`src/rtl/fifo_wr_ctrl_param_if.sv`:
```
// Write-side bundle of the dual-clock FIFO: producer request, synchronised read
// pointer, RAM write port and the status flags produced by fifo_wr_ctrl_param.
interface fifo_wr_ctrl_param_if #(
    parameter int ADDR_W = 3
);
    logic              wr_en;
    logic [ADDR_W:0]   g_rd_ptr_sync;
    logic              ovf_clr;
    logic              mem_we;
    logic [ADDR_W-1:0] wr_addr;
    logic [ADDR_W:0]   b_wr_ptr;
    logic [ADDR_W:0]   g_wr_ptr;
    logic              full;
    logic              almost_full;
    logic [ADDR_W:0]   wr_level;
    logic              overflow;

    modport master (
        output wr_en, g_rd_ptr_sync, ovf_clr,
        input  mem_we, wr_addr, b_wr_ptr, g_wr_ptr, full, almost_full, wr_level, overflow
    );

    modport slave (
        input  wr_en, g_rd_ptr_sync, ovf_clr,
        output mem_we, wr_addr, b_wr_ptr, g_wr_ptr, full, almost_full, wr_level, overflow
    );
endinterface

```
`src/rtl/fifo_wr_ctrl_param.sv`:
```
// Write-domain controller of a dual-clock FIFO: binary/Gray write pointers, RAM strobe,
// full/almost-full, fill level. Define FIFO_WR_OVF_EN to build the sticky overflow flag.
module fifo_wr_ctrl_param #(
    parameter int ADDR_W    = 3,
    parameter int AF_THRESH = 2
) (
    input logic                wclk,
    input logic                wrst_n,
    fifo_wr_ctrl_param_if.slave bus
);
    localparam int PW    = ADDR_W + 1;
    localparam int DEPTH = 1 << ADDR_W;
    localparam logic [PW-1:0] DEPTH_P = PW'(DEPTH);
    localparam logic [PW-1:0] AF_P    = PW'(AF_THRESH);

    logic [PW-1:0] b_wr_ptr_q, b_wr_ptr_d;
    logic [PW-1:0] g_wr_ptr_q, g_wr_ptr_d;
    logic [PW-1:0] wr_level_q, wr_level_d;
    logic          full_q, full_d;
    logic          almost_full_q, almost_full_d;
    logic [PW-1:0] b_rd;
    logic [PW-1:0] g_rd_full;
    logic [PW-1:0] free_slots;
    logic          push;

    // Each binary bit is the XOR of all Gray bits from the MSB down to that position.
    generate
        for (genvar gi = 0; gi < PW; gi++) begin : g_gray2bin
            assign b_rd[gi] = ^(bus.g_rd_ptr_sync >> gi);
        end
    endgenerate

    // Full when the write pointer sits exactly one lap ahead of the read pointer.
    assign g_rd_full = {~bus.g_rd_ptr_sync[ADDR_W:ADDR_W-1], bus.g_rd_ptr_sync[ADDR_W-2:0]};

    always_comb begin
        push          = bus.wr_en & ~full_q;
        b_wr_ptr_d    = b_wr_ptr_q + PW'(push);
        g_wr_ptr_d    = b_wr_ptr_d ^ (b_wr_ptr_d >> 1);
        full_d        = (g_wr_ptr_d == g_rd_full);
        wr_level_d    = b_wr_ptr_d - b_rd;
        free_slots    = DEPTH_P - wr_level_d;
        almost_full_d = (free_slots <= AF_P);
    end

    always_ff @(posedge wclk or negedge wrst_n) begin
        if (!wrst_n) begin
            b_wr_ptr_q    <= '0;
            g_wr_ptr_q    <= '0;
            wr_level_q    <= '0;
            full_q        <= 1'b0;
            almost_full_q <= 1'b0;
        end else begin
            b_wr_ptr_q    <= b_wr_ptr_d;
            g_wr_ptr_q    <= g_wr_ptr_d;
            wr_level_q    <= wr_level_d;
            full_q        <= full_d;
            almost_full_q <= almost_full_d;
        end
    end

    // The strobe is masked during reset so no RAM write escapes while pointers are held.
    assign bus.mem_we      = push & wrst_n;
    assign bus.wr_addr     = b_wr_ptr_q[ADDR_W-1:0];
    assign bus.b_wr_ptr    = b_wr_ptr_q;
    assign bus.g_wr_ptr    = g_wr_ptr_q;
    assign bus.full        = full_q;
    assign bus.almost_full = almost_full_q;
    assign bus.wr_level    = wr_level_q;

`ifdef FIFO_WR_OVF_EN
    logic overflow_q, overflow_d;

    // A rejected write on the same edge as a clear keeps the flag set.
    always_comb begin
        overflow_d = overflow_q;
        if (bus.ovf_clr)
            overflow_d = 1'b0;
        if (bus.wr_en & full_q)
            overflow_d = 1'b1;
    end

    always_ff @(posedge wclk or negedge wrst_n) begin
        if (!wrst_n)
            overflow_q <= 1'b0;
        else
            overflow_q <= overflow_d;
    end

    assign bus.overflow = overflow_q;
`else
    logic ovf_clr_unused;
    assign ovf_clr_unused = bus.ovf_clr;
    assign bus.overflow   = 1'b0;
`endif

endmodule

```
`src/flat_wrapper.sv`:
```
// flat-port wrapper written by rule: the top's interface ports become plain ports
module fifo_wr_ctrl_param_flat 
#(
    parameter int ADDR_W    = 3,
    parameter int AF_THRESH = 2
)
  (wclk, wrst_n, bus_wr_en, bus_g_rd_ptr_sync, bus_ovf_clr, bus_mem_we, bus_wr_addr, bus_b_wr_ptr, bus_g_wr_ptr, bus_full, bus_almost_full, bus_wr_level, bus_overflow);
  fifo_wr_ctrl_param_if #(.ADDR_W(ADDR_W)) bus_i ();
  input logic wclk;
  input logic wrst_n;
  input wire logic [$bits(bus_i.wr_en)-1:0] bus_wr_en;
  input wire logic [$bits(bus_i.g_rd_ptr_sync)-1:0] bus_g_rd_ptr_sync;
  input wire logic [$bits(bus_i.ovf_clr)-1:0] bus_ovf_clr;
  output wire logic [$bits(bus_i.mem_we)-1:0] bus_mem_we;
  output wire logic [$bits(bus_i.wr_addr)-1:0] bus_wr_addr;
  output wire logic [$bits(bus_i.b_wr_ptr)-1:0] bus_b_wr_ptr;
  output wire logic [$bits(bus_i.g_wr_ptr)-1:0] bus_g_wr_ptr;
  output wire logic [$bits(bus_i.full)-1:0] bus_full;
  output wire logic [$bits(bus_i.almost_full)-1:0] bus_almost_full;
  output wire logic [$bits(bus_i.wr_level)-1:0] bus_wr_level;
  output wire logic [$bits(bus_i.overflow)-1:0] bus_overflow;
  assign bus_i.wr_en = bus_wr_en;
  assign bus_i.g_rd_ptr_sync = bus_g_rd_ptr_sync;
  assign bus_i.ovf_clr = bus_ovf_clr;
  assign bus_mem_we = bus_i.mem_we;
  assign bus_wr_addr = bus_i.wr_addr;
  assign bus_b_wr_ptr = bus_i.b_wr_ptr;
  assign bus_g_wr_ptr = bus_i.g_wr_ptr;
  assign bus_full = bus_i.full;
  assign bus_almost_full = bus_i.almost_full;
  assign bus_wr_level = bus_i.wr_level;
  assign bus_overflow = bus_i.overflow;
  fifo_wr_ctrl_param #(.ADDR_W(ADDR_W), .AF_THRESH(AF_THRESH)) u_core (.wclk(wclk), .wrst_n(wrst_n), .bus(bus_i));
endmodule
```
`config.mk`:
```
export PLATFORM = asap7
export DESIGN_NAME = fifo_wr_ctrl_param_flat
export DESIGN_NICKNAME = d
export VERILOG_FILES = /design/src/rtl/fifo_wr_ctrl_param_if.sv /design/src/rtl/fifo_wr_ctrl_param.sv /design/src/flat_wrapper.sv
export SDC_FILE = /design/constraint.sdc
export NUM_CORES = 1
export LEC_CHECK = 0
export ABC_AREA = 1
export BUFFER_PORTS_ARGS = -buffer_cell BUFx2_ASAP7_75t_R
export CAP_MARGIN = 20
export CORE_MARGIN = 1.2
export CORE_UTILIZATION = 55
export CORNER = TC
export CTS_BUF_LIST = BUFx16f_ASAP7_75t_R
export DETAILED_ROUTE_END_ITERATION = 8
export PLACE_DENSITY = 0.95
export SKIP_LAST_GASP = 1
export SLEW_MARGIN = 25
export SYNTH_ARGS = -nofsm -noshare
export SYNTH_HDL_FRONTEND = slang
export SYNTH_SLANG_ARGS = --single-unit
```
`constraint.sdc`:
```
# times in ps, capacitances in fF
create_clock -name wclk -period 556 [get_ports wclk]
set_clock_uncertainty 5 [all_clocks]
set_input_delay 55.6 -clock wclk [delete_from_list [all_inputs] [get_ports wclk]]
set_output_delay 55.6 -clock wclk [all_outputs]
set_load 2 [all_outputs]
```
`asap7_excerpts/config.mk`:
```
# Some lines of asap7/config.mk
# A value set with ?= is a default, which the design's own settings replace.
export DONT_USE_CELLS          = *x1p*_ASAP7* *xp*_ASAP7*
export DONT_USE_CELLS          += SDF* ICG*
export IO_PLACER_H             ?= M4
export IO_PLACER_V             ?= M5
export PLACE_DENSITY ?= 0.60
export MIN_ROUTING_LAYER       ?= M2
export MIN_CLK_ROUTING_LAYER   ?= M4
export MAX_ROUTING_LAYER       ?= M7
```
`asap7_excerpts/tech.lef`:
```
# Some lines of asap7/lef/asap7_tech_1x_201209.lef
LAYER M2
  TYPE ROUTING ;
  DIRECTION HORIZONTAL ;
  WIDTH 0.018 ;
  PITCH 0.045 0.036 ;
END M2
LAYER M3
  TYPE ROUTING ;
  DIRECTION VERTICAL ;
  PITCH 0.036 ;
  WIDTH 0.018 ;
END M3
LAYER M4
  TYPE ROUTING ;
  DIRECTION HORIZONTAL ;
  PITCH 0.048 ;
  WIDTH 0.024 ;
END M4
LAYER M5
  TYPE ROUTING ;
  DIRECTION VERTICAL ;
  PITCH 0.048 ;
  WIDTH 0.024 ;
END M5
LAYER M6
  TYPE ROUTING ;
  DIRECTION HORIZONTAL ;
  PITCH 0.064 ;
  WIDTH 0.032 ;
END M6
LAYER M7
  TYPE ROUTING ;
  DIRECTION VERTICAL ;
  PITCH 0.064 ;
  WIDTH 0.032 ;
  TYPE ROUTING ;
  DIRECTION VERTICAL ;
END M7
# Some lines of asap7/lef/asap7sc7p5t_28_R_1x_220121a.lef
SITE asap7sc7p5t
  CLASS CORE ;
  SIZE 0.054 BY 0.270 ;
END asap7sc7p5t
```
`asap7_excerpts/setRC.tcl`:
```
# Some lines of asap7/setRC.tcl
# Resistance in kohm and capacitance in fF, per um of wire. Final timing uses extracted values instead.
set_layer_rc -layer M2 -resistance 4.62311E-02 -capacitance 1.84542E-01
set_layer_rc -layer M3 -resistance 3.63251E-02 -capacitance 1.53955E-01
set_layer_rc -layer M4 -resistance 2.03083E-02 -capacitance 1.89434E-01
set_layer_rc -layer M5 -resistance 1.93005E-02 -capacitance 1.71593E-01
set_layer_rc -layer M6 -resistance 1.18619E-02 -capacitance 1.76146E-01
set_layer_rc -layer M7 -resistance 1.25311E-02 -capacitance 1.47030E-01
set_wire_rc -signal -resistance 3.23151E-02 -capacitance 1.73323E-01
set_wire_rc -clock -resistance 5.13971E-02 -capacitance 1.44549E-01
```
`asap7_excerpts/cells.lib`:
```
/* Parts of the Liberty data used for synthesis and timing (excerpt, values as in the source).
   Cells: for some kinds of gate, the type with the most instances after synthesis of run 1. Some
   cells of the worst setup path after layout of run 1 are included. Delay tables are given for some
   arcs of that path, cut to the rows and columns near its slews and loads. Of an arc's conditions,
   only those that set its delay on the path are kept. Further tables are examples, with their first
   few index points only. Units and nominal conditions, the same in each file, are given once. Other
   cells, attributes and tables are omitted. */
/* asap7/lib/NLDM/asap7sc7p5t_INVBUF_RVT_TT_nldm_220122.lib.gz */
library (asap7sc7p5t_INVBUF_RVT_TT_nldm_211120) {
  delay_model : table_lookup;
  capacitive_load_unit (1,ff);
  leakage_power_unit : "1pW";
  time_unit : "1ps";
  voltage_unit : "1V";
  nom_temperature : 25;
  nom_voltage : 0.7;
  operating_conditions (PVT_0P7V_25C) {
    process : 1;
    temperature : 25;
    voltage : 0.7;
  }
  lu_table_template (delay_template_7x7_x1) {
    variable_1 : input_net_transition;
    variable_2 : total_output_net_capacitance;
  }
  cell (INVx1_ASAP7_75t_R) {
    area : 0.04374;
    leakage_power () {
      value : 51.1588;
    }
    pin (Y) {
      direction : output;
      function : "!A";
      timing () {
        related_pin : "A";
        timing_sense : negative_unate;
        timing_type : combinational;
        cell_fall (delay_template_7x7_x1) {
          index_1 ("20, 40, 80");
          index_2 ("1.44, 2.88");
          values ( \
            "13.3743, 18.4017", \
            "17.8226, 24.5832", \
            "23.7179, 33.1966" \
          );
        }
      }
    }
    pin (A) {
      direction : input;
      capacitance : 0.619928;
    }
  }
}
/* asap7/lib/NLDM/asap7sc7p5t_SEQ_RVT_TT_nldm_220123.lib */
library (asap7sc7p5t_SEQ_RVT_TT_nldm_220123) {
  lu_table_template (delay_template_7x7) {
    variable_1 : input_net_transition;
    variable_2 : total_output_net_capacitance;
  }
  power_lut_template (passive_power_template_7x1) {
    variable_1 : input_transition_time;
  }
  cell (DFFASRHQNx1_ASAP7_75t_R) {
    area : 0.37908;
    leakage_power () {
      value : 288.555;
    }
    pin (QN) {
      direction : output;
      function : "IQN";
      timing () {
        related_pin : "CLK";
        timing_sense : non_unate;
        timing_type : rising_edge;
        cell_fall (delay_template_7x7) {
          index_1 ("5, 10");
          index_2 ("2.88, 5.76, 11.52");
          values ( \
            "67.2161, 80.6453, 102.26", \
            "68.9454, 82.3745, 103.994" \
          );
        }
      }
    }
    pin (CLK) {
      direction : input;
      capacitance : 0.462899;
      internal_power () {
        when : "(!D * !RESETN * !SETN * !QN)";
        rise_power (passive_power_template_7x1) {
          index_1 ("5, 10");
          values ( \
            "0.267014, 0.264108" \
          );
        }
      }
    }
    pin (D) {
      direction : input;
      capacitance : 0.561679;
    }
    pin (RESETN) {
      direction : input;
      capacitance : 0.73979;
    }
    pin (SETN) {
      direction : input;
      capacitance : 1.07945;
    }
    ff (IQN,IQNN) {
      clear : "!SETN";
      clocked_on : "CLK";
      next_state : "!D";
      preset : "!RESETN";
    }
  }
}
/* asap7/lib/NLDM/asap7sc7p5t_SIMPLE_RVT_TT_nldm_211120.lib.gz */
library (asap7sc7p5t_SIMPLE_RVT_TT_nldm_211120) {
  lu_table_template (delay_template_7x7_x1) {
    variable_1 : input_net_transition;
    variable_2 : total_output_net_capacitance;
  }
  power_lut_template (power_template_7x7_x1) {
    variable_1 : input_transition_time;
    variable_2 : total_output_net_capacitance;
  }
  cell (FAx1_ASAP7_75t_R) {
    area : 0.20412;
    pin (CON) {
      direction : output;
      function : "(!A * !B) + (!A * !CI) + (!B * !CI)";
      timing () {
        related_pin : "CI";
        timing_sense : negative_unate;
        timing_type : combinational;
        when : "(!A * B)";
        cell_rise (delay_template_7x7_x1) {
          index_1 ("10, 20, 40");
          index_2 ("0.72, 1.44");
          values ( \
            "20.0723, 25.8776", \
            "23.0903, 28.9828", \
            "29.4827, 35.5839" \
          );
        }
      }
    }
    pin (SN) {
      direction : output;
      function : "(A * B * !CI) + (A * !B * CI) + (!A * B * CI) + (!A * !B * !CI)";
    }
    pin (A) {
      direction : input;
      capacitance : 1.82696;
    }
    pin (B) {
      direction : input;
      capacitance : 1.99671;
    }
    pin (CI) {
      direction : input;
      capacitance : 1.49446;
    }
  }
  cell (NAND2x2_ASAP7_75t_R) {
    area : 0.1458;
    pin (Y) {
      direction : output;
      function : "(!A) + (!B)";
      timing () {
        related_pin : "B";
        timing_sense : negative_unate;
        timing_type : combinational;
        cell_rise (delay_template_7x7_x1) {
          index_1 ("10, 20, 40");
          index_2 ("1.44, 2.88");
          values ( \
            "10.295, 13.3457", \
            "13.4508, 16.9193", \
            "17.9853, 22.6464" \
          );
        }
      }
    }
    pin (A) {
      direction : input;
      capacitance : 1.92205;
    }
    pin (B) {
      direction : input;
      capacitance : 2.03952;
    }
  }
  cell (NOR2x2_ASAP7_75t_R) {
    area : 0.1458;
    pin (Y) {
      direction : output;
      function : "(!A * !B)";
      timing () {
        related_pin : "B";
        timing_sense : negative_unate;
        timing_type : combinational;
        cell_rise (delay_template_7x7_x1) {
          index_1 ("10, 20, 40");
          index_2 ("1.44, 2.88, 5.76");
          values ( \
            "9.89096, 12.8734, 18.6496", \
            "12.4282, 16.01, 21.7877", \
            "15.8227, 20.4957, 27.949" \
          );
        }
      }
    }
    pin (A) {
      direction : input;
      capacitance : 1.93079;
    }
    pin (B) {
      direction : input;
      capacitance : 2.05083;
    }
  }
  cell (XOR2x1_ASAP7_75t_R) {
    area : 0.17496;
    pin (Y) {
      direction : output;
      function : "(A * !B) + (!A * B)";
      timing () {
        related_pin : "A";
        timing_sense : positive_unate;
        timing_type : combinational;
        when : "!B";
        cell_rise (delay_template_7x7_x1) {
          index_1 ("40, 80");
          index_2 ("1.44, 2.88, 5.76, 11.52");
          values ( \
            "29.843, 35.7041, 47.1209, 69.6035", \
            "36.1852, 41.969, 53.3434, 75.8382" \
          );
        }
      }
    }
    pin (A) {
      direction : input;
      capacitance : 1.519;
    }
    pin (B) {
      direction : input;
      capacitance : 1.52258;
    }
  }
  cell (XOR2x2_ASAP7_75t_R) {
    area : 0.16038;
    leakage_power () {
      value : 239.295;
    }
    pin (Y) {
      direction : output;
      function : "(A * !B) + (!A * B)";
      internal_power () {
        related_pin : "B";
        when : "!A";
        rise_power (power_template_7x7_x1) {
          index_1 ("5, 10");
          index_2 ("1.44, 2.88");
          values ( \
            "0.198059, 0.204253", \
            "0.195256, 0.201792" \
          );
        }
      }
    }
    pin (A) {
      direction : input;
      capacitance : 0.920837;
    }
    pin (B) {
      direction : input;
      capacitance : 0.972031;
    }
  }
}
```
; ---- Use of the excerpt's cells after synthesis of run 1
[synth_cell_usage]
columns = lib_cell, n, total_area_um2
row1 = INVx1, 17, 0.744
row2 = DFFASRHQNx1, 13, 4.928
row3 = XOR2x2, 9, 1.443
row4 = NAND2x2, 5, 0.729
row5 = NOR2x2, 3, 0.437
row6 = FAx1, 2, 0.408
row7 = XOR2x1, 2, 0.350
row8 = other types (13), 27, 2.566
row9 = all cells, 78, 11.606

; ---- Worst setup path after layout of run 1, arc by arc
; Loads are pin plus wire capacitance. Wire resistance can move a delay away from a plain table lookup.
[layout_path_start]
path_kind = reg2reg
launch_clock_arrival_ps = 34.6
[layout_arcs]
columns = lib_cell, arc, edges, input_wire_delay_ps, input_transition_ps, fanout, load_cap_fF, arc_delay_ps
row1 = DFFASRHQNx1, CLK->QN, rise->fall, 0.0, 8.2, 3, 3.17, 69.6
row2 = NAND2x2, A->Y, fall->rise, 0.3, 40.6, 3, 6.61, 33.7
row3 = XOR2x1, A->Y, rise->rise, 0.8, 41.1, 3, 2.92, 35.8
row4 = INVx1, A->Y, rise->fall, 0.7, 40.0, 2, 1.69, 18.9
row5 = AND2x2, A->Y, fall->fall, 0.0, 21.3, 1, 1.66, 26.3
row6 = FAx1, CI->CON, fall->rise, 0.1, 10.8, 1, 0.81, 21.0
row7 = INVx1, A->Y, rise->fall, 0.1, 36.0, 1, 1.56, 17.4
row8 = FAx1, CI->SN, fall->fall, 0.1, 19.3, 3, 2.71, 78.0
row9 = AOI21x1, B->Y, fall->rise, 0.3, 83.2, 1, 1.06, 27.8
row10 = NAND2x1, B->Y, rise->fall, 0.1, 31.6, 1, 2.12, 17.9
row11 = NOR2x2, B->Y, fall->rise, 0.2, 21.9, 1, 2.06, 14.3
row12 = NAND2x2, B->Y, rise->fall, 0.1, 16.9, 2, 3.39, 13.1
row13 = NAND2x2, B->Y, fall->rise, 0.2, 16.1, 1, 0.66, 10.4
[layout_path_end]
arrival_time_ps = 421.7
required_time_ps = 567.3
slack_ps = 145.6

==> results of run 1 <==
## cells by family after synthesis
family / Yosys count / synth area share [%]
AO/OA/AOI/OAI: 6 / 5.78
buffers and inverters: 24 / 10.6
AND/OR/NAND/NOR: 20 / 21.5
XOR/XNOR: 11 / 15.5
adder cells (fa/ha/maj): 2 / 3.52
flip-flops: 13 / 42.5
other: 2 / 0.754
## worst paths after layout
path | end | slack [ps]
min in group wclk | u_core.bus.b_wr_ptr[0] | 57
min reg2reg | u_core.bus.g_wr_ptr[1] | 72
max in group asynchronous | u_core.bus.wr_level[1] | 510
max | u_core.bus.almost_full | 146
max reg2reg | u_core.bus.almost_full | 146
min | u_core.bus.g_wr_ptr[1] | 21
## report_power, final
part	switching, W	internal (W)
Clock	0.0000119	0.0000376
Sequential	0.0000107	0.0000515
Combinational	0.0000836	0.0000652
Total	0.000106	0.000154
## critical path: cells and delay by family (launching register included)
family                   cells  cell delay, ps
XOR/XNOR                     1              36
AO/OA/AOI/OAI                1              28
AND/OR/NAND/NOR              6             116
flip-flops                   1              70
adder cells (fa/ha/maj)      2              99
buffers and inverters        2              36
## through the flow
stage	cells	hold WS (ps)	util, %	instance area, um^2
finish	145	21.5	78.9	15.5
global route	145	22.7	78.9	15.5
global placement	141	56.8	73.7	14.4
floorplan	90	29.4	-	12.1
CTS	145	21.5	78.9	15.5
detailed placement	141	57.7	73.7	14.4
## Yosys cell counts (2+ instances only)
| library cell | number |
|---|---|
| BUFx2_ASAP7_75t_R | 5 |
| NAND2x2_ASAP7_75t_R | 5 |
| NOR2x2_ASAP7_75t_R | 3 |
| OAI21x1_ASAP7_75t_R | 2 |
| INVx2_ASAP7_75t_R | 2 |
| INVx1_ASAP7_75t_R | 17 |
| AND2x2_ASAP7_75t_R | 3 |
| FAx1_ASAP7_75t_R | 2 |
| AOI21x1_ASAP7_75t_R | 3 |
| NAND2x1_ASAP7_75t_R | 2 |
| XOR2x1_ASAP7_75t_R | 2 |
| NOR2x1_ASAP7_75t_R | 4 |
| DFFASRHQNx1_ASAP7_75t_R | 13 |
| XOR2x2_ASAP7_75t_R | 9 |
## layout make-up
cell class	count	area (um^2)
Tie cell	14	0.612
Clock inverter	1	0.0437
Timing Repair Buffer	24	1.75
Tap cell	32	0.933
Sequential cell	13	4.93
Clock buffer	3	0.962
Multi-Input combinational cell	39	5.37
Inverter	19	0.860
Fill cell	96	4.14
## registers in the layout, indices dropped and copies added (netlist names)
name and count:
u_core.bus.b_wr_ptr 4, u_core.bus.wr_level 4, u_core.bus.almost_full 1, u_core.bus.full 1, u_core.bus.g_wr_ptr 3
## metal layers
metal | track usage (%) | wire length [um] | up-vias
M7 | 0 | 0 | -
M6 | 0 | 0 | 0
M5 | 3.28 | 12 | 0
M4 | 1.93 | 18 | 15
M3 | 11.4 | 97 | 43
M2 | 9.18 | 53 | 359
M1 | - | - | 264
==> impl_metrics.ini, run 1 <==
[placement]
final_weighted_congestion_in_routability_driven_placement = 0.465
place_hpwl_um = 158
place_ws_ps = 143
numPortBuffers = 24

[route]
postRouteWirelength_um = 182
detailedRoute.firstIterationViolations = 8
via_count = 681
detail-route-antenna-nets = 0
wire_per_inst_um = 1.26
drc_errors = 0
detail_route.first_pass.iterations = 2
route.detailed.vias_per_inst = 4.70

[timing]
final_min_period_over_clock_period_pct = 73.8
setup_total_negative_slack_ps = 0
final_period_minus_worst_setup_slack_ps = 410
max-slew-margin-rel_pct = 73.0
tightest_slew_ps = 86.3
final-max-slew-violation-count = 0
setup_viol = 0
final_hold_viol_count = 0
final_critical_path_setup_slack_ps = 146
rsz0062_at_grt = no
timing.fmax_mhz = 2440

[worst_setup_path]
reg2regPathDepth = 12
crit_required_ps = 567
worstPathMaxFanout = 3
worst-endpoint-arrival_ps = 422
cpMostUsedCell = NAND2x2_ASAP7_75t_R
timing.critical_path.slowest_cell_delay_ps = 78
worst_r2r_startpoint = u_core.bus.full
setup.worst_path.start = u_core.bus.full
worstSetupPathType = flip-flop to flip-flop
cpMaxStageDelayCell = FAx1_ASAP7_75t_R
crit_chain = NAND2x2 -> XOR2x1 -> INVx1 -> AND2x2 -> FAx1 -> INVx1 -> FAx1 -> AOI21x1 -> NAND2x1 -> NOR2x2 -> NAND2x2 -> NAND2x2
critical_path.startpoint_type = flip-flop
worst_setup_path_end_kind = flip-flop

[final_layout]
drive_gt1_share_pct = 44.2
diodes = 0
fin_nets = 124
final_cell_mix = BUFx2_ASAP7_75t_R (24), INVx1_ASAP7_75t_R (18), DFFASRHQNx1_ASAP7_75t_R (13), TIEHIx1_ASAP7_75t_R (13), XOR2x2_ASAP7_75t_R (9)
areaGrowthSynthToFinish_pct = 33.2
final_common_cell = BUFx2_ASAP7_75t_R

[floorplan]
core_area_um2 = 19.6
die_w_um = 6.99
pin_count = 27
die_area_um2 = 48.9
placementRows = 16
start_util_pct = 59.2
die_y_um = 6.99

[power_and_ir_drop]
powerDensity_nw_per_um2 = 16900
p_leak_nw = 9.90
max_vdd_drop_uv = 6090
total_power_w = 0.000261

[grt]
grt_overflow_total = 0
grt_first_pass_wirelength_um = 321
grt_max_degree = 15
groute.usage.overall_pct = 5.29
first_global_vias = 724

[clock_network]
cts-hold-fix-buffers = 0
postCtsSetupBuffers = 0
cts.clk_slew.worst_paths_ps = 8
clock_tree.buffer_depth = 2
cts_max_level = 1
cts_inserted_buffers = 3
clkLatencyLatePin_ps = 35
number_of_clock_sinks = 13
cts_resized = 0
cts_root_buf = BUFx16f_ASAP7_75t_R
tritoncts_clock_tree = built

[status]
run_status = complete, no violations

[synth]
syn-instance-count = 78
warnings_synthesis = 1
yosys-top-cells-area = DFFASRHQNx1_ASAP7_75t_R (42%), XOR2x2_ASAP7_75t_R (12%), INVx1_ASAP7_75t_R (6.4%)
netlist_area_pre_place_um2 = 11.6
postSynth.asyncResetShare_pct = 100
netlist.top_cell.by_area = DFFASRHQNx1_ASAP7_75t_R
synth_cell_type_count = 20
netlist.area_leader.share_pct = 42.5
synthFlopType = DFFASRHQNx1_ASAP7_75t_R
sequential_fraction_of_the_synthesis_area_pct = 42.5
synth_area_per_cell_um2 = 0.149
synth.ff_latch_count = 13

[flow_run]
timing.max_cap.violations = 0

[worst_hold_path]
class_of_the_worst_hold_path = primary input to async pin
No activity file was read; power rests on OpenSTA's default activity.
==> inputs of run 2 (changes only) <==
--- a/config.mk
+++ b/config.mk
@@ -9,11 +9,11 @@
 export BUFFER_PORTS_ARGS = -buffer_cell BUFx2_ASAP7_75t_R
 export CAP_MARGIN = 20
 export CORE_MARGIN = 1.2
-export CORE_UTILIZATION = 55
+export CORE_UTILIZATION = 51
 export CORNER = TC
 export CTS_BUF_LIST = BUFx16f_ASAP7_75t_R
 export DETAILED_ROUTE_END_ITERATION = 8
-export PLACE_DENSITY = 0.95
+export PLACE_DENSITY = 0.9
 export SKIP_LAST_GASP = 1
 export SLEW_MARGIN = 25
 export SYNTH_ARGS = -nofsm -noshare
==> constraint.sdc (replaced) <==
# times in ps, capacitances in fF
create_clock -name wclk -period 380 [get_ports wclk]
set_clock_uncertainty 5 [all_clocks]
set_input_delay 38 -clock wclk [delete_from_list [all_inputs] [get_ports wclk]]
set_output_delay 38 -clock wclk [all_outputs]
set_load 2 [all_outputs]
==> impl_metrics.ini, run 2 (synthesis results as in run 1) <==
[timing]
final_period_minus_worst_setup_slack_ps = 370
final_hold_viol_count = 0
hold_ws_ps = 3.80
timing.fmax_mhz = 2700
setup_total_negative_slack_ps = 0
final-max-slew-violation-count = 0
final_min_period_over_clock_period_pct = 97.4
tightest_slew_ps = 60.9
max-slew-margin-rel_pct = 81.0
setup_viol = 0

[worst_setup_path]
reg2regPathDepth = 13
worstSetupPathType = flip-flop to flip-flop
cpMostUsedCell = NAND2x2_ASAP7_75t_R
crit_chain = NAND2x2 -> XOR2x1 -> INVx1 -> AND2x2 -> FAx1 -> INVx1 -> FAx1 -> BUFx3 -> AOI21x1 -> NAND2x1 -> NOR2x2 -> NAND2x2 -> NAND2x2
worst-endpoint-arrival_ps = 382
cpMaxStageDelayCell = DFFASRHQNx1_ASAP7_75t_R
cpLargestDelayFamily = simple AND/OR/NAND/NOR gates
worstPathMaxFanout = 3
r2r_setup_slack_ps = 10
worst_setup_path_end_kind = flip-flop
worst_r2r_startpoint = u_core.bus.full
critical_path.startpoint_type = flip-flop
timing.critical_path.slowest_cell_delay_ps = 71
worst_r2r_endpoint = u_core.bus.almost_full
timing.critical_path.buf_inv = 3
crit_required_ps = 392

[final_layout]
fin_nets = 133
final_cell_mix = BUFx2_ASAP7_75t_R (24), INVx1_ASAP7_75t_R (17), DFFASRHQNx1_ASAP7_75t_R (13), TIEHIx1_ASAP7_75t_R (13)
diodes = 0
drive_gt1_share_pct = 49.2
areaGrowthSynthToFinish_pct = 40.6
filler_cell_count = 105
final_common_cell = BUFx2_ASAP7_75t_R
postLayoutCoreUtil_pct = 75.7

[status]
run_status = complete, no violations

[route]
detailedRoute.firstIterationViolations = 25
route.m3.wl_um = 104
detail_route.first_pass.iterations = 2
m4_length_um = 15
drc_errors = 0
postRouteWirelength_um = 195
wl_m2_um = 62
route.detailed.vias_per_inst = 4.49
detail-route-antenna-nets = 0
wire_per_inst_um = 1.25
via_count = 701

[clock_network]
cts-hold-fix-buffers = 0
cts_max_level = 1
clkLatencyLatePin_ps = 35
number_of_clock_sinks = 13
tritoncts_clock_tree = built
cts_resized = 0
cts.clk_slew.worst_paths_ps = 9
cts_root_buf = BUFx16f_ASAP7_75t_R
postCtsSetupBuffers = 0
cts_inserted_buffers = 3
clock_tree.buffer_depth = 2

[grt]
grt_overflow_total = 0
first_global_vias = 764
grt_max_degree = 15
groute.usage.overall_pct = 5.12
grt_first_pass_wirelength_um = 322

[floorplan]
start_util_pct = 53.8
die_y_um = 7.17
placementRows = 17
pin_count = 27
die_w_um = 7.17
die_area_um2 = 51.4
core_area_um2 = 21.6

[placement]
place_hpwl_um = 151
numPortBuffers = 24
final_weighted_congestion_in_routability_driven_placement = 0.448

[power_and_ir_drop]
p_leak_nw = 10.9
max_vdd_drop_uv = 9670
powerDensity_nw_per_um2 = 25700

[worst_hold_path]
class_of_the_worst_hold_path = primary input to async pin

[flow_run]
timing.max_cap.violations = 0
## run 2: final cells by class
type	instances	area (um^2)	share of cell area, %
Clock buffer	3	0.962	5.90
Clock inverter	1	0.0583	0.357
Inverter	19	0.860	5.27
Multi-Input combinational cell	39	5.37	32.9
Sequential cell	13	4.93	30.2
Tap cell	34	0.991	6.08
Tie cell	14	0.612	3.75
Timing Repair Buffer	33	2.54	15.5
## run 2: how the worst max path moves through the flow
| stage | startpoint | endpoint | depth (start not counted) |
|---|---|---|---|
| 3_3_place_gp | u_core.bus.full | u_core.bus.almost_full | 12 |
| 5_1_grt | u_core.bus.full | u_core.bus.almost_full | 13 |
| 6_report | u_core.bus.full | u_core.bus.almost_full | 13 |
| 2_1_floorplan | u_core.bus.full | u_core.bus.almost_full | 12 |
| 3_5_place_dp | u_core.bus.full | u_core.bus.almost_full | 12 |
| 4_1_cts | u_core.bus.full | u_core.bus.almost_full | 12 |
## run 2: through the flow
| step | cell area (um^2) | setup WS (ps) | instances | total power [W] |
|---|---|---|---|---|
| 6_report | 16.3 | 10.0 | 156 | 0.000420 |
| 5_1_grt | 16.3 | -7.39 | 156 | 0.000439 |
| 4_1_cts | 15.9 | 2.27 | 151 | 0.000399 |
| 3_5_place_dp | 14.9 | 2.54 | 147 | 0.000324 |
| 3_3_place_gp | 14.9 | 6.74 | 147 | 0.000320 |
| 2_1_floorplan | 12.1 | 0.324 | 90 | 0.000271 |
## run 2: routing by layer
metal,track usage [%],part of all wire [%],up-vias
M7,0,0,-
M6,0,0,0
M5,3.23,6.7,0
M4,1.98,7.7,14
M3,10.6,53,31
M2,9.31,32,375
M1,-,-,281
## run 2: report_power, final
| part | internal [W] | switching (W) |
|---|---|---|
| clock network | 0.0000552 | 0.0000180 |
| registers | 0.0000753 | 0.0000131 |
| logic | 0.000125 | 0.000133 |
| total | 0.000256 | 0.000164 |
==> inputs of run 3 (changes only) <==
--- a/config.mk
+++ b/config.mk
@@ -6,8 +6,8 @@
 export NUM_CORES = 1
 export LEC_CHECK = 0
 export ABC_AREA = 1
-export BUFFER_PORTS_ARGS = -buffer_cell BUFx2_ASAP7_75t_R
-export CAP_MARGIN = 20
+export BUFFER_PORTS_ARGS = -buffer_cell BUFx4_ASAP7_75t_R
+export CAP_MARGIN = 10
 export CORE_MARGIN = 1.2
 export CORE_UTILIZATION = 51
 export CORNER = TC
==> impl_metrics.ini, run 3 (synthesis results as in run 1) <==
[final_layout]
diodes = 0
layout.cells.non_filler = 158
final_common_cell = BUFx4_ASAP7_75t_R
drive_gt1_share_pct = 50.8
areaGrowthSynthToFinish_pct = 49.2
final_cell_mix = BUFx4_ASAP7_75t_R (24), INVx1_ASAP7_75t_R (16), DFFASRHQNx1_ASAP7_75t_R (13), TIEHIx1_ASAP7_75t_R (13)
final_cell_area_um2 = 17.3
fin_nets = 135
filler_cell_count = 106
postLayoutCoreUtil_pct = 80.3

[grt]
first_global_vias = 764
groute.usage.overall_pct = 5.81
grt_max_degree = 15
grt_overflow_total = 0
grt_first_pass_wirelength_um = 353

[route]
route.m3.wl_um = 131
detail-route-antenna-nets = 0
postRouteWirelength_um = 220
m4_length_um = 17
via_count = 727
wire_per_inst_um = 1.39
drc_errors = 0
detailedRoute.firstIterationViolations = 3
wl_m2_um = 62
detail_route.first_pass.iterations = 3
route.detailed.vias_per_inst = 4.60

[worst_setup_path]
timing.critical_path.slowest_cell_delay_ps = 71
worstPathMaxFanout = 3
worstSetupPathType = flip-flop to flip-flop
cpMostUsedCell = NAND2x2_ASAP7_75t_R
cpLargestDelayFamily = simple AND/OR/NAND/NOR gates
crit_required_ps = 392
worst-endpoint-arrival_ps = 383
critical_path.startpoint_type = flip-flop
cpMaxStageDelayCell = DFFASRHQNx1_ASAP7_75t_R
crit_chain = NAND2x2 -> NOR2x2 -> XOR2x2 -> FAx1 -> INVx1 -> FAx1 -> XOR2x2 -> BUFx6f -> OAI21x1 -> NAND2x2 -> NAND2x2 -> NAND2x2
timing.critical_path.buf_inv = 2
worst_setup_path_end_kind = flip-flop

[timing]
final_period_minus_worst_setup_slack_ps = 372
final_hold_viol_count = 0
final-max-slew-violation-count = 0
setup_viol = 0
setup_total_negative_slack_ps = 0
final_min_period_over_clock_period_pct = 97.8
timing.fmax_mhz = 2690
tightest_slew_ps = 69.3
max-slew-margin-rel_pct = 78.4

[placement]
dpl_cell_area_um2 = 15.6
numPortBuffers = 24
final_weighted_congestion_in_routability_driven_placement = 0.450
place_hpwl_um = 161
place_inst = 147

[power_and_ir_drop]
max_vdd_drop_uv = 11200
powerDensity_nw_per_um2 = 26300
combinationalPowerShare_pct = 64.6
p_seq_share_pct = 19.5
p_int_w = 0.000284
p_sw_share_pct = 37.5
clock_power_share_pct = 15.9
switchingPower_w = 0.000171
total_power_w = 0.000455
p_leak_nw = 12.7

[floorplan]
start_util_pct = 53.8
pin_count = 27
die_w_um = 7.17
die_y_um = 7.17
placementRows = 17
core_area_um2 = 21.6
die_area_um2 = 51.4

[clock_network]
clkLatencyLatePin_ps = 35
tritoncts_clock_tree = built
cts-hold-fix-buffers = 0
number_of_clock_sinks = 13
cts_root_buf = BUFx16f_ASAP7_75t_R
cts_inserted_buffers = 3
clock_tree.buffer_depth = 2
cts.clk_slew.worst_paths_ps = 8
cts_max_level = 1

[flow_run]
timing.max_cap.violations = 0

[status]
run_status = complete, no violations

[worst_hold_path]
class_of_the_worst_hold_path = primary input to async pin
## run 3: cell types whose count changed in the layout (fill, tap and decap cells not counted), sizes merged
cell  before  now
BUF       36   38
## run 3: worst register-to-register path, stage delays in order (launching register included)
cell	delay [ps]
DFFASRHQNx1_ASAP7_75t_R	71
NAND2x2_ASAP7_75t_R	28
NOR2x2_ASAP7_75t_R	19
XOR2x2_ASAP7_75t_R	44
FAx1_ASAP7_75t_R	19
INVx1_ASAP7_75t_R	19
FAx1_ASAP7_75t_R	22
XOR2x2_ASAP7_75t_R	43
BUFx6f_ASAP7_75t_R	18
OAI21x1_ASAP7_75t_R	18
NAND2x2_ASAP7_75t_R	21
NAND2x2_ASAP7_75t_R	15
NAND2x2_ASAP7_75t_R	11
## run 3: power by group through the flow
stage                     logic [W]  registers, W  clock network [W]
after floorplan            0.000181     0.0000904                  0
after global placement     0.000249     0.0000882                  0
after detailed placement   0.000254     0.0000891                  0
after CTS                  0.000257     0.0000888          0.0000730
after global routing       0.000308     0.0000904          0.0000748
final                      0.000294     0.0000888          0.0000725
## run 3: routing by layer
| metal | track usage [%] | share of wire, % |
|---|---|---|
| M7 | 0 | 0 |
| M6 | 0 | 0 |
| M5 | 3.40 | 4.1 |
| M4 | 1.90 | 7.7 |
| M3 | 13.5 | 60 |
| M2 | 9.38 | 28 |
## run 3: path summary, 6_finish.rpt
check                                        from  slack (ps)  depth (start not counted)                     end
max in group asynchronous                  wrst_n         356                          1  u_core.bus.wr_level[3]
hold / removal                             wrst_n           2                          1  u_core.bus.g_wr_ptr[2]
setup / recovery                  u_core.bus.full           8                         12  u_core.bus.almost_full
hold reg to reg            u_core.bus.b_wr_ptr[2]          72                          1  u_core.bus.g_wr_ptr[1]
setup reg to reg                  u_core.bus.full           8                         12  u_core.bus.almost_full
min in group wclk            bus_g_rd_ptr_sync[1]          57                          3  u_core.bus.wr_level[1]
## run 3: final cells by class
type | count | area, um^2 | share of cell area [%]
flip-flops and latches | 13 | 4.93 | 28.5
clock inverters | 1 | 0.0437 | 0.253
tie cells | 14 | 0.612 | 3.54
multi-input cells | 39 | 5.37 | 31.0
inverters | 19 | 0.889 | 5.13
repair buffers | 35 | 3.53 | 20.4
well taps | 34 | 0.991 | 5.72
clock buffers | 3 | 0.962 | 5.56
## run 3: repair_timing
| action | in CTS | in global routing |
|---|---|---|
| endpoints found under the setup margin | 0 | 2 |
| gates resized for setup | 0 | 2 |
| setup buffers | 0 | 7 |
| hold endpoints to repair | 0 | 0 |
## run 3: through the flow
stage	setup slack (ps)	hold slack (ps)
after floorplan	0.324	11.8
after global placement	6.09	38.5
after detailed placement	1.28	38.9
after CTS	1.00	2.27
after global routing	-6.15	3.31
final	8.44	2.45
